**src/rtl/inst_fetch_queue_pkg.sv**
```systemverilog
// Shared definitions for the instruction-fetch front end: FSM states and
// instruction word geometry.
package inst_fetch_queue_pkg;

  localparam int unsigned InstW     = 32;
  localparam int unsigned InstBytes = 4;

  typedef enum logic [0:0] {
    StFetch,
    StHalted
  } fetch_state_e;

endpackage

```
**src/rtl/inst_fetch_queue_fifo.sv**
```systemverilog
// DEPTH-entry synchronous FIFO of {pc, inst} with flush. The head entry is read
// straight from registered storage; pointers wrap modulo DEPTH.
module inst_fetch_queue_fifo
  import inst_fetch_queue_pkg::*;
#(
  parameter int unsigned XLEN  = 32,
  parameter int unsigned DEPTH = 4,
  localparam int unsigned CntW = $clog2(DEPTH + 1)
) (
  input  logic             clk,
  input  logic             reset,
  input  logic             flush,
  input  logic             push,
  input  logic [XLEN-1:0]  push_pc,
  input  logic [InstW-1:0] push_inst,
  input  logic             pop,
  output logic [XLEN-1:0]  head_pc,
  output logic [InstW-1:0] head_inst,
  output logic [CntW-1:0]  count
);

  localparam int unsigned PtrW = (DEPTH > 1) ? $clog2(DEPTH) : 1;

  logic [PtrW-1:0]  wr_ptr_q, rd_ptr_q;
  logic [CntW-1:0]  count_q;
  logic [XLEN-1:0]  pc_q   [DEPTH];
  logic [InstW-1:0] inst_q [DEPTH];
  logic             do_push, do_pop;

  function automatic logic [PtrW-1:0] ptr_inc(input logic [PtrW-1:0] p);
    return (p == PtrW'(DEPTH - 1)) ? '0 : p + 1'b1;
  endfunction

  assign do_pop  = pop && (count_q != '0);
  // A push at full is only legal when the head leaves in the same cycle.
  assign do_push = push && ((count_q != CntW'(DEPTH)) || do_pop);

  always_ff @(posedge clk) begin
    if (reset || flush) begin
      wr_ptr_q <= '0;
      rd_ptr_q <= '0;
      count_q  <= '0;
    end else begin
      if (do_push) wr_ptr_q <= ptr_inc(wr_ptr_q);
      if (do_pop)  rd_ptr_q <= ptr_inc(rd_ptr_q);
      count_q <= count_q + CntW'(do_push) - CntW'(do_pop);
    end
  end

  always_ff @(posedge clk) begin
    if (do_push && !reset && !flush) begin
      pc_q[wr_ptr_q]   <= push_pc;
      inst_q[wr_ptr_q] <= push_inst;
    end
  end

  assign head_pc   = pc_q[rd_ptr_q];
  assign head_inst = inst_q[rd_ptr_q];
  assign count     = count_q;

endmodule

```
**src/rtl/inst_fetch_queue.sv**
```systemverilog
// Instruction-fetch front end: issues in-order word fetches under a queue credit
// limit, tags returned words with their PC, and flushes on redirect.
module inst_fetch_queue
  import inst_fetch_queue_pkg::*;
#(
  parameter int unsigned     XLEN     = 32,
  parameter int unsigned     DEPTH    = 4,
  parameter logic [XLEN-1:0] RESET_PC = '0
) (
  input  logic             clk,
  input  logic             reset,
  output logic             mem_req_valid,
  output logic [XLEN-1:0]  mem_req_addr,
  input  logic             mem_req_ready,
  input  logic             mem_resp_valid,
  input  logic [InstW-1:0] mem_resp_data,
  output logic             inst_valid,
  output logic [InstW-1:0] inst,
  output logic [XLEN-1:0]  inst_pc,
  input  logic             inst_ready,
  input  logic             redirect_valid,
  input  logic [XLEN-1:0]  redirect_pc,
  input  logic             halt
);

  localparam int unsigned     CntW   = $clog2(DEPTH + 1);
  localparam int unsigned     SumW   = CntW + 1;
  localparam logic [XLEN-1:0] PcStep = XLEN'(InstBytes);

  fetch_state_e     state_q;
  logic [XLEN-1:0]  fetch_pc_q, resp_pc_q, redirect_aligned;
  logic [CntW-1:0]  outstanding_q, outstanding_d, drop_cnt_q, count;
  logic [XLEN-1:0]  head_pc;
  logic [InstW-1:0] head_inst;
  logic             in_fetch, redirect, credit_ok, req_fire, resp_drop, push, pop;

  assign in_fetch         = (state_q == StFetch);
  assign redirect         = in_fetch && redirect_valid && !reset;
  assign redirect_aligned = redirect_pc & ~(PcStep - 1'b1);

  // Queue slots are reserved at request time, so responses can never overflow.
  assign credit_ok     = (SumW'(count) + SumW'(outstanding_q)) < SumW'(DEPTH);
  assign mem_req_valid = !reset && in_fetch && !redirect_valid && !halt && credit_ok;
  assign mem_req_addr  = fetch_pc_q;
  assign req_fire      = mem_req_valid && mem_req_ready;

  assign resp_drop = mem_resp_valid && (drop_cnt_q != '0);
  assign push      = mem_resp_valid && !resp_drop && !redirect;

  assign inst_valid = !reset && (count != '0);
  assign pop        = inst_valid && inst_ready && !redirect;
  assign inst       = reset ? '0 : head_inst;
  assign inst_pc    = reset ? '0 : head_pc;

  assign outstanding_d = outstanding_q + CntW'(req_fire) - CntW'(mem_resp_valid);

  always_ff @(posedge clk) begin
    if (reset) begin
      state_q       <= StFetch;
      fetch_pc_q    <= RESET_PC;
      resp_pc_q     <= RESET_PC;
      outstanding_q <= '0;
      drop_cnt_q    <= '0;
    end else begin
      outstanding_q <= outstanding_d;
      if (redirect) begin
        fetch_pc_q <= redirect_aligned;
        resp_pc_q  <= redirect_aligned;
        // Everything still in flight belongs to the abandoned path.
        drop_cnt_q <= outstanding_d;
      end else begin
        if (req_fire)  fetch_pc_q <= fetch_pc_q + PcStep;
        if (push)      resp_pc_q  <= resp_pc_q + PcStep;
        if (resp_drop) drop_cnt_q <= drop_cnt_q - 1'b1;
      end
      unique case (state_q)
        StFetch:  if (halt) state_q <= StHalted;
        StHalted: state_q <= StHalted;
      endcase
    end
  end

  inst_fetch_queue_fifo #(
    .XLEN  (XLEN),
    .DEPTH (DEPTH)
  ) u_fifo (
    .clk       (clk),
    .reset     (reset),
    .flush     (redirect),
    .push      (push),
    .push_pc   (resp_pc_q),
    .push_inst (mem_resp_data),
    .pop       (pop),
    .head_pc   (head_pc),
    .head_inst (head_inst),
    .count     (count)
  );

  resp_no_overflow_a: assert property (@(posedge clk) disable iff (reset)
    !(mem_resp_valid && (count == CntW'(DEPTH))));

  credit_bound_a: assert property (@(posedge clk) disable iff (reset)
    (SumW'(count) + SumW'(outstanding_q)) <= SumW'(DEPTH));

  drop_bound_a: assert property (@(posedge clk) disable iff (reset)
    drop_cnt_q <= outstanding_q);

endmodule

```
**config.mk**
```make
export PLATFORM = ihp-sg13g2
export DESIGN_NAME = inst_fetch_queue
export DESIGN_NICKNAME = d
export VERILOG_FILES = /design/src/rtl/inst_fetch_queue_pkg.sv /design/src/rtl/inst_fetch_queue_fifo.sv /design/src/rtl/inst_fetch_queue.sv
export SDC_FILE = /design/constraint.sdc
export NUM_CORES = 1
export LEC_CHECK = 0
export BUFFER_PORTS_ARGS = -buffer_cell sg13g2_buf_4
export CAP_MARGIN = 10
export CORE_AREA = 20 20 240 243
export CTS_CLUSTER_DIAMETER = 200
export DETAILED_ROUTE_END_ITERATION = 7
export DIE_AREA = 0 0 260 263
export GPL_TIMING_DRIVEN = 0
export PLACE_DENSITY_LB_ADDON = 0.2
export SYNTH_ARGS = -nofsm -noshare
export SYNTH_HDL_FRONTEND = slang
export SYNTH_SLANG_ARGS = --single-unit
```
**constraint.sdc**
```tcl
create_clock -name clk -period 3.1 [get_ports clk]
set_input_delay 0.62 -clock clk [delete_from_list [all_inputs] [get_ports clk]]
set_output_delay 0.62 -clock clk [all_outputs]
set_load 0.05 [all_outputs]
```
# [Yosys cells after proc, flatten, opt, wreduce, memory -nomap -nowiden]
# Memories as Yosys holds them, arrays and structs flattened. A register that Yosys moved wholly into a read port is not among the register bits.
# Index checks and enable logic that the tools add are counted.
[op_classes] bitwise_logic=1 muxes=18 addsub=10 n_reduce_logical=30 eq_ne=3 order_cmp=1
[ops] cell="$mux W32" count=6
[ops] cell="$add A32 B3 Y32 const B" count=2
[ops] cell="$logic_and A1 B1 Y1" count=17
[ops] cell="$mux W2" count=6
[ops] cell="$add A3 B1 Y3" count=2
[ops] cell="$mux W3" count=2
[ops] cell="$reduce_bool A2 Y1" count=3
[ops] cell="$reduce_bool A3 Y1" count=2
[ops] cell="$sub A3 B1 Y3" count=2
[ops] cell="$logic_not A1 Y1" count=5
[ops] cell="$add A2 B1 Y2 const B" count=2
[ops] cell="$add A3 B3 Y4" count=1
[ops] cell="$eq A2 B2 Y1 const B" count=2
[ops] cell="$lt A4 B3 Y1 const B" count=1
[ops] cell="$mux W1" count=3
[ops] cell="$ne A3 B3 Y1 const B" count=1
[ops] cell="$sub A3 B1 Y3 const B" count=1
[ops] cell="$logic_or A1 B1 Y1" count=2
[ops] cell="$pmux W1 S2" count=1
[ops] cell="$reduce_or A2 Y1" count=1
[ops] cell="$not A1 Y1" count=1
[word_totals] inputBits=71 reg_bits=78 ramBits=256 memories=2 elab_cells=75 out_inout_bits=98
[memory_table] memory="u_fifo.inst_q" words=4 width=32 read_ports=1 rd_ports_with_merged_regs=1 write_ports=1 line_no="inst_fetch_queue_fifo.sv:27" text="logic [InstW-1:0] inst_q [DEPTH];"
[memory_table] memory="u_fifo.pc_q" words=4 width=32 read_ports=1 rd_ports_with_merged_regs=1 write_ports=1 line_no="inst_fetch_queue_fifo.sv:26" text="logic [XLEN-1:0] pc_q [DEPTH];"

# [Longest topological paths before layout]
# Gate-level depths: netlist of the first run.
[depth] word_depth=12 depth_mapped=11 mapped_depth_nobuf=6

# [Modules after synthesis]
# From an unflattened synthesis of the first run, not the netlist that was laid out.
[unflattened] hier_cells=1243 area_unflattened_um2=30008.3
[by_module_without_submodules] mod="inst_fetch_queue_fifo" instances=1 seq_area_each_um2=12982.0 cells_per_inst=683 area_per_inst_um2=21527.9
[by_module_without_submodules] mod="inst_fetch_queue" instances=1 seq_area_each_um2=3282.2 cells_per_inst=560 area_per_inst_um2=8480.5

# [Worst setup path before layout of the first run]
# No wires, ideal clock.
[synth_path] path_kind="input to output" start="in reset" end="out inst[31]" path_slack_ns=1.247 t_required_ns=2.480 path_buffers=3 t_arrival_ns=1.233 path_stages=5 path_cell_list="buf_8 inv_1 buf_2 buf_1 and2_1"
[synth_via] elab_chain_len=1
[synth_rtl] item="start, declared" line_no="inst_fetch_queue.sv:11" text="input logic reset,"
[synth_rtl] item="$mux W32" line_no="inst_fetch_queue.sv:52" text="assign inst = reset ? '0 : head_inst;"
[synth_rtl] item="end, declared" line_no="inst_fetch_queue.sv:18" text="output logic [InstW-1:0] inst,"
# No other way between the ends.

# [Final worst setup path of the first run]
[layout_path] start="in reset" end="out inst_pc[12]"
[layout_via] elab_chain_len=1
[layout_rtl] item="$mux W32" line_no="inst_fetch_queue.sv:53" text="assign inst_pc = reset ? '0 : head_pc;"
[layout_rtl] item="end, declared" line_no="inst_fetch_queue.sv:19" text="output logic [XLEN-1:0] inst_pc,"
# No other way between the ends.

==> impl_metrics.json, run 1 <==
{
  "yosys.area.top_type": "dfrbpq_1",
  "critPathKind": "input port to output pin",
  "cp-start-kind": "input port",
  "hpwlAfterDp_um": 42100,
  "first_pass_iters": 5,
  "post-place-cells": 1760,
  "status": "completed",
  "rsz0062_at_grt": "false",
  "multiInputGateArea_um2": 11100,
  "drcViolationCount": 0,
  "wl_metal4_um": 912,
  "syn_inst": 1201,
  "h-tree-depth": 3,
  "core_um2": 48200,
  "postCtsSetupRepairBufs": 0,
  "worst_setup_path_end_kind": "output pin",
  "dieWidth_um": 260,
  "cp_cell_sequence": "buf_8, buf_1, inv_1, buf_2, buf_1, buf_1, buf_1, and2_1, buf_4",
  "yosys_warnings": 1,
  "rows": 58,
  "clk_pin_slew_ns": 0.03,
  "routedWlPerCell_um": 29.6,
  "avgSynthCellArea_um2": 23.9,
  "seqCellArea_um2": 15900,
  "critPathArrivalTime_ns": 2.21,
  "cpMaxStageDelayCell": "buf_1",
  "port_buffers": 160,
  "cpPeakStageDelay_ns": 0.36,
  "die_h_um": 263,
  "min_path_type": "flop to flop",
  "initial_core_util_pct": 59.6,
  "final-max-slew-violation-count": 0,
  "ant_nets": 0,
  "grt_start_max_net_pins": 9,
  "metal2Wirelength_um": 29600,
  "hold_viol": 0,
  "area_delta_synth_final_pct": 26.5,
  "cts_resized": 0,
  "finalSetupViolations": 0,
  "nNetsFinal": 1883,
  "grt_pass1_vias": 11200,
  "num_antenna_cells": 0,
  "drtIter0Drc": 421,
  "crit_top_cell": "buf_1",
  "wirelength_um": 53700,
  "p_per_area_nw_per_um2": 340,
  "vdd_drop_max_mv": 9.64,
  "place_congestion": 0.557,
  "period_needed_ns": 2.83,
  "clk_latency_ns": 0.32,
  "fillers": 1883,
  "final_cell_mix": "dfrbpq_1 (324), tiehi (324), mux2_1 (229)",
  "layout-drive-gt1-share_pct": 17.3,
  "num_io_pins": 169,
  "min_period_over_period_pct": 91.2,
  "top_layer": "Metal4",
  "grt_pass1_wl_um": 82000,
  "setup_tns_ns": 0,
  "n_tap_cell": 0,
  "crit_required_ns": 2.48,
  "drv_fanout": 0,
  "antenna_found_initial": 0,
  "fmax_ghz": 0.354,
  "ys_seq_area_share_pct": 55.3,
  "ys_types": 40,
  "tightest_slew_ns": 0.459,
  "skew_ns": 0.00748,
  "track_usage_pct": 10.3,
  "cts_made_buffers": 50,
  "ys_seq_elements": 324,
  "grt_overflow_total": 0,
  "maxCapViolations": 0,
  "metal3_length_um": 23300,
  "cts_tree": "done",
  "cts-root-buf": "buf_8",
  "cts_hold_buf": 0,
  "final_cells": 1818,
  "dieArea_um2": 68400,
  "leakagePower_nw": 1040,
  "vias": 10500,
  "slew_headroom_pct": 81.7,
  "cts.sinks": 324,
  "critPathMaxFanout": 8,
  "synth_top_area_share_pct": 55.3,
  "syn-cell-area_um2": 28700,
  "clockBufferDepth": 3,
  "vias_per_cell": 5.75,
  "synth_area_leaders": "dfrbpq_1 (55%), mux2_1 (14%), mux4_1 (8.2%)"
}
## per-layer routing
layer   track usage [%]  vias to the layer above
Metal2             26.3                     4797
Metal5                0                        -
Metal1                -                     5505
Metal4                0                        0
Metal3             15.9                      153
## worst paths after layout
path | start | to | slack [ns] | cells past startpoint
setup / recovery | reset | inst_pc[12] | 0.27 | 9
hold / removal | u_fifo.pc_q[1][29]$_DFFE_PP_ | u_fifo.pc_q[1][29]$_DFFE_PP_ | 0.29 | 2
setup reg to reg | u_fifo.count[1]$_SDFF_PP0_ | u_fifo.inst_q[1][23]$_DFFE_PP_ | 0.94 | 12
hold reg to reg | u_fifo.pc_q[1][29]$_DFFE_PP_ | u_fifo.pc_q[1][29]$_DFFE_PP_ | 0.29 | 2
## where the power goes
part / total (mW) / internal (mW) / switching [mW]
logic: 1.77 / 0.959 / 0.807
clock network: 3.68 / 2.45 / 1.23
registers: 6.90 / 6.65 / 0.249
## sequential cells by signal, indices dropped and copies added (netlist names), named ones only
register / count
drop_cnt_q: 3
mem_req_addr: 30
outstanding_q: 3
resp_pc_q: 30
state_q: 1
u_fifo.count: 3
u_fifo.inst_q: 128
u_fifo.pc_q: 120
u_fifo.rd_ptr_q: 2
u_fifo.wr_ptr_q: 2
## cells by family after synthesis
group | share of synthesized area, %
XOR/XNOR | 3.34
multiplexers | 23.0
other | 0.0505
flip-flops | 55.3
AO/OA/AOI/OAI | 4.07
buffers and inverters | 5.98
AND/OR/NAND/NOR | 8.31
## worst max-delay path, delay by kind of cell
family | cells | cell delay, ns
buffers and inverters | 8 | 1.37
and+or+nand+nor | 1 | 0.20
## Yosys cell counts (all sizes together)
master  instances
nor3           18
nand2b          5
mux2          233
and3            5
nor2b           2
or3             2
or2             2
a22oi           3
nand3b          1
nand4          27
nor4           11
nand3          17
tiehi           1
xor2           28
mux4           62
nand2          45
a21o            5
buf           122
and2           76
dfrbpq        324
and4            7
tielo           1
o21ai          55
xnor2          38
or4             3
nor2           31
inv            16
a21oi          61
## cell type report
| class | count | area share [%] |
|---|---|---|
| sequential | 324 | 43.7 |
| multi-input combinational | 737 | 30.6 |
| timing repair buffer | 233 | 7.85 |
| clock buffer | 57 | 6.58 |
| tie | 328 | 6.55 |
| buffer | 122 | 4.48 |
| inverter | 16 | 0.245 |
| clock inverter | 1 | 0.0300 |
## through the flow
stage          worst slack (ns)  util, %  cell area [um^2]  total power [mW]  hold WS [ns]
2_1_floorplan              1.25        -             31100              8.14         0.262
3_3_place_gp              0.791     69.3             33400              8.62         0.271
3_5_place_dp            0.00324     70.4             33900              8.70         0.280
4_1_cts                   0.235     75.4             36300              12.4         0.288
5_1_grt                   0.134     75.4             36300              12.7         0.304
6_report                  0.273     75.4             36300              12.3         0.286
No activity file was read; power rests on OpenSTA's default activity.
==> run 2, diff against run 1 <==
Settings changed: REMOVE_ABC_BUFFERS set to 1.
==> impl_metrics.json, run 2 (same netlist as run 1, synthesis figures left out) <==
{
  "vias_per_cell": 5.78,
  "slew_headroom_pct": 81.3,
  "critPathMaxFanout": 8,
  "clk_latency_ns": 0.32,
  "dieArea_um2": 68400,
  "critPathKind": "input port to flop",
  "leakagePower_nw": 1080,
  "cp-start-kind": "input port",
  "postCtsSetupRepairBufs": 0,
  "fmax_ghz": 0.353,
  "n_tap_cell": 0,
  "maxCapViolations": 0,
  "drcViolationCount": 0,
  "cts_hold_buf": 0,
  "min_path_type": "flop to flop",
  "clk_pin_slew_ns": 0.03,
  "num_io_pins": 169,
  "post-route-util_pct": 72.7,
  "cts-root-buf": "buf_8",
  "vias": 10100,
  "placed_cell_area_um2": 32600,
  "antenna_found_initial": 0,
  "nNetsFinal": 1805,
  "port_buffers": 162,
  "track_usage_pct": 9.92,
  "largestRegisters": "u_fifo.inst_q: 128 flops, u_fifo.pc_q: 120 flops",
  "skew_ns": 0.00929,
  "cts_tree": "done",
  "crit_required_ns": 3.30,
  "clockBufferDepth": 3,
  "cpPeakStageDelay_ns": 0.34,
  "worst_setup_path_end_kind": "flop",
  "drv_fanout": 0,
  "h-tree-depth": 3,
  "crit_family": "buffers and inverters",
  "final_cell_mix": "dfrbpq_1 (324), tiehi (324), mux2_1 (229)",
  "regMostFlops": "u_fifo.inst_q",
  "cts.sinks": 324,
  "cp.buffers_inverters": 9,
  "largest_reg_flops": 128,
  "wirelength_um": 51700,
  "num_antenna_cells": 0,
  "min_period_over_period_pct": 91.3,
  "initial_core_util_pct": 59.6,
  "core_um2": 48200,
  "rsz0062_at_grt": "false",
  "grt_pass1_vias": 11000,
  "cp_cell_sequence": "buf_4, buf_1, nor2_2, nand2_2, buf_1, buf_1, nand2_2, buf_1, buf_1, or4_1, buf_1, buf_1, buf_1, mux2_1",
  "place_congestion": 0.558,
  "final-max-slew-violation-count": 0,
  "final_cell_area_um2": 35000,
  "cpMaxStageDelayCell": "buf_1",
  "crit_top_cell": "buf_1",
  "grt_pass1_wl_um": 79800,
  "routedWlPerCell_um": 29.7,
  "tightest_slew_ns": 0.469,
  "rows": 58,
  "ant_nets": 0,
  "drtIter0Drc": 351,
  "cts_resized": 0,
  "hold_viol": 0,
  "hpwlAfterDp_um": 39400,
  "first_pass_iters": 4,
  "period_needed_ns": 2.83,
  "p_per_area_nw_per_um2": 350,
  "die_h_um": 263,
  "critPathArrivalTime_ns": 3.03,
  "status": "completed",
  "dieWidth_um": 260,
  "grt_overflow_total": 0,
  "cts_made_buffers": 50,
  "finalSetupViolations": 0,
  "area_delta_synth_final_pct": 22.0,
  "vdd_drop_max_mv": 7.09,
  "layout-drive-gt1-share_pct": 13.9,
  "grt_start_max_net_pins": 9
}
==> run 2: power breakdown <==
group | switching, mW | internal (mW)
combinational | 0.750 | 0.901
clock | 1.25 | 2.45
sequential | 0.278 | 6.65
==> run 2: through the flow <==
stage	hold slack [ns]	worst slack, ns	total power [mW]	setup TNS, ns	std cells
global placement	0.272	-3.68	8.65	-752.80	1567
detailed placement	0.275	-0.0776	8.62	-0.851	1682
finish	0.282	0.269	12.3	0	1740
floorplan	0.262	-1.17	8.13	-153.80	1405
global route	0.300	0.0842	12.6	0	1740
CTS	0.283	0.262	12.3	0	1740
==> run 2: worst paths after layout <==
path / startpoint / endpoint / slack [ns] / depth (start not counted)
setup / recovery: reset / u_fifo.inst_q[0][0]$_DFFE_PP_ / 0.27 / 14
setup reg to reg: state_q$_SDFF_PP0_ / u_fifo.inst_q[0][0]$_DFFE_PP_ / 0.65 / 12
hold / removal: u_fifo.pc_q[3][12]$_DFFE_PP_ / u_fifo.pc_q[3][12]$_DFFE_PP_ / 0.28 / 2
hold reg to reg: u_fifo.pc_q[3][12]$_DFFE_PP_ / u_fifo.pc_q[3][12]$_DFFE_PP_ / 0.28 / 2
==> run 2: worst reg2reg max path, stage by stage, from the launching register on <==
cell and delay [ns]:
dfrbpq_1 0.18, nor2_2 0.10, nand2_2 0.07, buf_1 0.14, buf_1 0.20, nand2_2 0.06, buf_1 0.18, buf_1 0.22
or4_1 0.14, buf_1 0.17, buf_1 0.28, buf_1 0.34, mux2_1 0.24
==> run 2: cell type report <==
class	count	area, um^2
clock buffer	57	2390
sequential	324	15900
inverter	16	88.9
clock inverter	1	10.9
timing repair buffer	277	3190
multi-input combinational	737	11100
fill	2003	13200
tie	328	2380
==> run 2: per-layer routing <==
metal	track usage [%]	vias up	wire length (um)
Metal5	0	-	7
Metal4	0	3	587
Metal3	16.7	122	24400
Metal2	23.7	4589	26600
Metal1	-	5350	-
==> run 3, diff against run 2 <==
Settings changed: CAP_MARGIN 10 to 20, CORE_AREA 20 20 240 243 to 20 20 274 277, DIE_AREA 0 0 260 263 to 0 0 294 297.
==> impl_metrics.json, run 3 (same netlist as run 1, synthesis figures left out) <==
{
  "cts.sinks": 324,
  "finalSetupViolations": 0,
  "postCtsSetupRepairBufs": 0,
  "final_cell_area_um2": 35000,
  "clk_pin_slew_ns": 0.03,
  "routedWlPerCell_um": 31.3,
  "grt_pass1_wl_um": 82400,
  "hold_viol": 0,
  "track_usage_pct": 8.14,
  "clk_latency_ns": 0.32,
  "skew_ns": 0.00884,
  "worstHoldPathCells": 2,
  "die_h_um": 297,
  "h-tree-depth": 3,
  "final_cell_mix": "dfrbpq_1 (324), tiehi (324), mux2_1 (229)",
  "nNetsFinal": 1804,
  "drcViolationCount": 0,
  "worst_r2r_path_depth": 13,
  "placed_cell_area_um2": 32600,
  "fmax_ghz": 0.345,
  "wl_metal4_um": 616,
  "layout-drive-gt1-share_pct": 14.2,
  "wirelength_um": 54400,
  "largestRegisters": "u_fifo.inst_q: 128 flops, u_fifo.pc_q: 120 flops",
  "fin_ws_ns": 0.203,
  "slew_headroom_pct": 80.9,
  "min_to": "u_fifo.pc_q[2][23]$_DFFE_PP_",
  "p_per_area_nw_per_um2": 351,
  "dieArea_um2": 87300,
  "clockPowerShare_pct": 30.3,
  "tightest_slew_ns": 0.479,
  "place_congestion": 0.533,
  "rows": 67,
  "worst-r2r-setup-slack_ns": 0.50,
  "min_period_over_period_pct": 93.5,
  "final-max-slew-violation-count": 0,
  "reg2reg_from": "state_q$_SDFF_PP0_",
  "drtIter0Drc": 257,
  "num_antenna_cells": 0,
  "first_pass_iters": 4,
  "leakagePower_nw": 2070,
  "drv_fanout": 0,
  "dieWidth_um": 294,
  "switchingPower_mw": 2.28,
  "p_int_mw": 10.0,
  "critPathKind": "input port to flop",
  "total_power_mw": 12.3,
  "critPathMaxFanout": 8,
  "worstHoldStart": "u_fifo.pc_q[2][23]$_DFFE_PP_",
  "initial_core_util_pct": 44.7,
  "maxCapViolations": 0,
  "grt_overflow_total": 0,
  "period_needed_ns": 2.90,
  "ant_nets": 0,
  "status": "completed",
  "crit_required_ns": 3.30,
  "fillers": 3298,
  "cts_made_buffers": 50,
  "largest_reg_flops": 128,
  "grt_pass1_vias": 11200,
  "swShare_pct": 18.6,
  "cts-root-buf": "buf_8",
  "area_delta_synth_final_pct": 22.0,
  "regMostFlops": "u_fifo.inst_q",
  "place_ws_ns": -0.339,
  "cts_tree": "done",
  "vias": 9979,
  "worst_setup_path_end_kind": "flop",
  "port_buffers": 162,
  "rsz0062_at_grt": "false",
  "pwr-share-seq_pct": 56.3,
  "antenna_found_initial": 0,
  "n_tap_cell": 0,
  "cp-start-kind": "input port",
  "metal2Wirelength_um": 27200,
  "critPathArrivalTime_ns": 3.10,
  "min_path_type": "flop to flop",
  "combPwrFrac_pct": 13.4,
  "grt_start_max_net_pins": 9,
  "core_um2": 64200,
  "metal3_length_um": 26600,
  "num_io_pins": 169,
  "r2r-end": "u_fifo.pc_q[1][24]$_DFFE_PP_",
  "vdd_drop_max_mv": 5.56,
  "vias_per_cell": 5.74,
  "clockBufferDepth": 3,
  "hpwlAfterDp_um": 41600
}
run 3: cell count changes in the layout (fill, tap and decap cells not counted):
cell	before	now
buf_1	115	108
buf_2	0	6
run 3: what timing repair did:
| item | CTS | global route |
|---|---|---|
| hold buffers | 0 | 0 |
| resized for setup | 0 | 6 |
| endpoints found under the setup margin | 0 | 22 |
run 3: layout make-up:
class	instances	area [um^2]	share of cell area, %
sequential	324	15900	45.3
multi-input combinational	737	11100	31.7
timing repair buffer	276	3190	9.10
clock buffer	57	2390	6.82
tie	328	2380	6.79
inverter	16	88.9	0.254
clock inverter	1	10.9	0.0311
run 3: metrics by stage:
step                util, %  TNS, ns  instances  hold WS (ns)
detailed placement     50.8   -11.37       1681         0.275
finish                 54.6        0       1739         0.282
floorplan                 -  -153.80       1405         0.262
global route           54.6        0       1739         0.295
CTS                    54.6        0       1739         0.283
global placement       49.6  -847.67       1567         0.272
run 3: how the worst max path moves through the flow:
stage,startpoint,end,slack (ns),depth (start not counted)
finish,reset,u_fifo.pc_q[1][24]$_DFFE_PP_,0.20,14
global route,reset,u_fifo.inst_q[1][0]$_DFFE_PP_,0.004,14
CTS,reset,u_fifo.inst_q[0][10]$_DFFE_PP_,0.009,14
detailed placement,reset,u_fifo.inst_q[0][18]$_DFFE_PP_,-0.34,14
global placement,mem_resp_valid,u_fifo.pc_q[3][7]$_DFFE_PP_,-4.03,6
floorplan,mem_resp_valid,u_fifo.pc_q[2][7]$_DFFE_PP_,-1.17,5
run 3: power by group through the flow:
stage	sequential [mW]	clock [mW]	combinational, mW
after floorplan	6.93	0	1.20
after CTS	6.92	3.76	1.67
final	6.91	3.72	1.65
after detailed placement	6.97	0	1.65
after global placement	6.98	0	1.70
after global routing	6.97	3.91	1.77
run 3: worst max-delay path, stage by stage:
cell     delay, ns
buf_4         0.07
buf_1         0.20
inv_1         0.06
buf_1         0.18
buf_1         0.19
buf_1         0.15
nand2_2       0.07
buf_1         0.20
buf_1         0.23
or4_1         0.16
buf_1         0.18
buf_1         0.24
buf_1         0.30
mux2_1        0.22
run 3: layer usage:
layer / up-vias / global-route usage [%]
Metal1: 5338 / -
Metal2: 4575 / 18.3
Metal3: 64 / 14.6
Metal4: 2 / 0
Metal5: - / 0
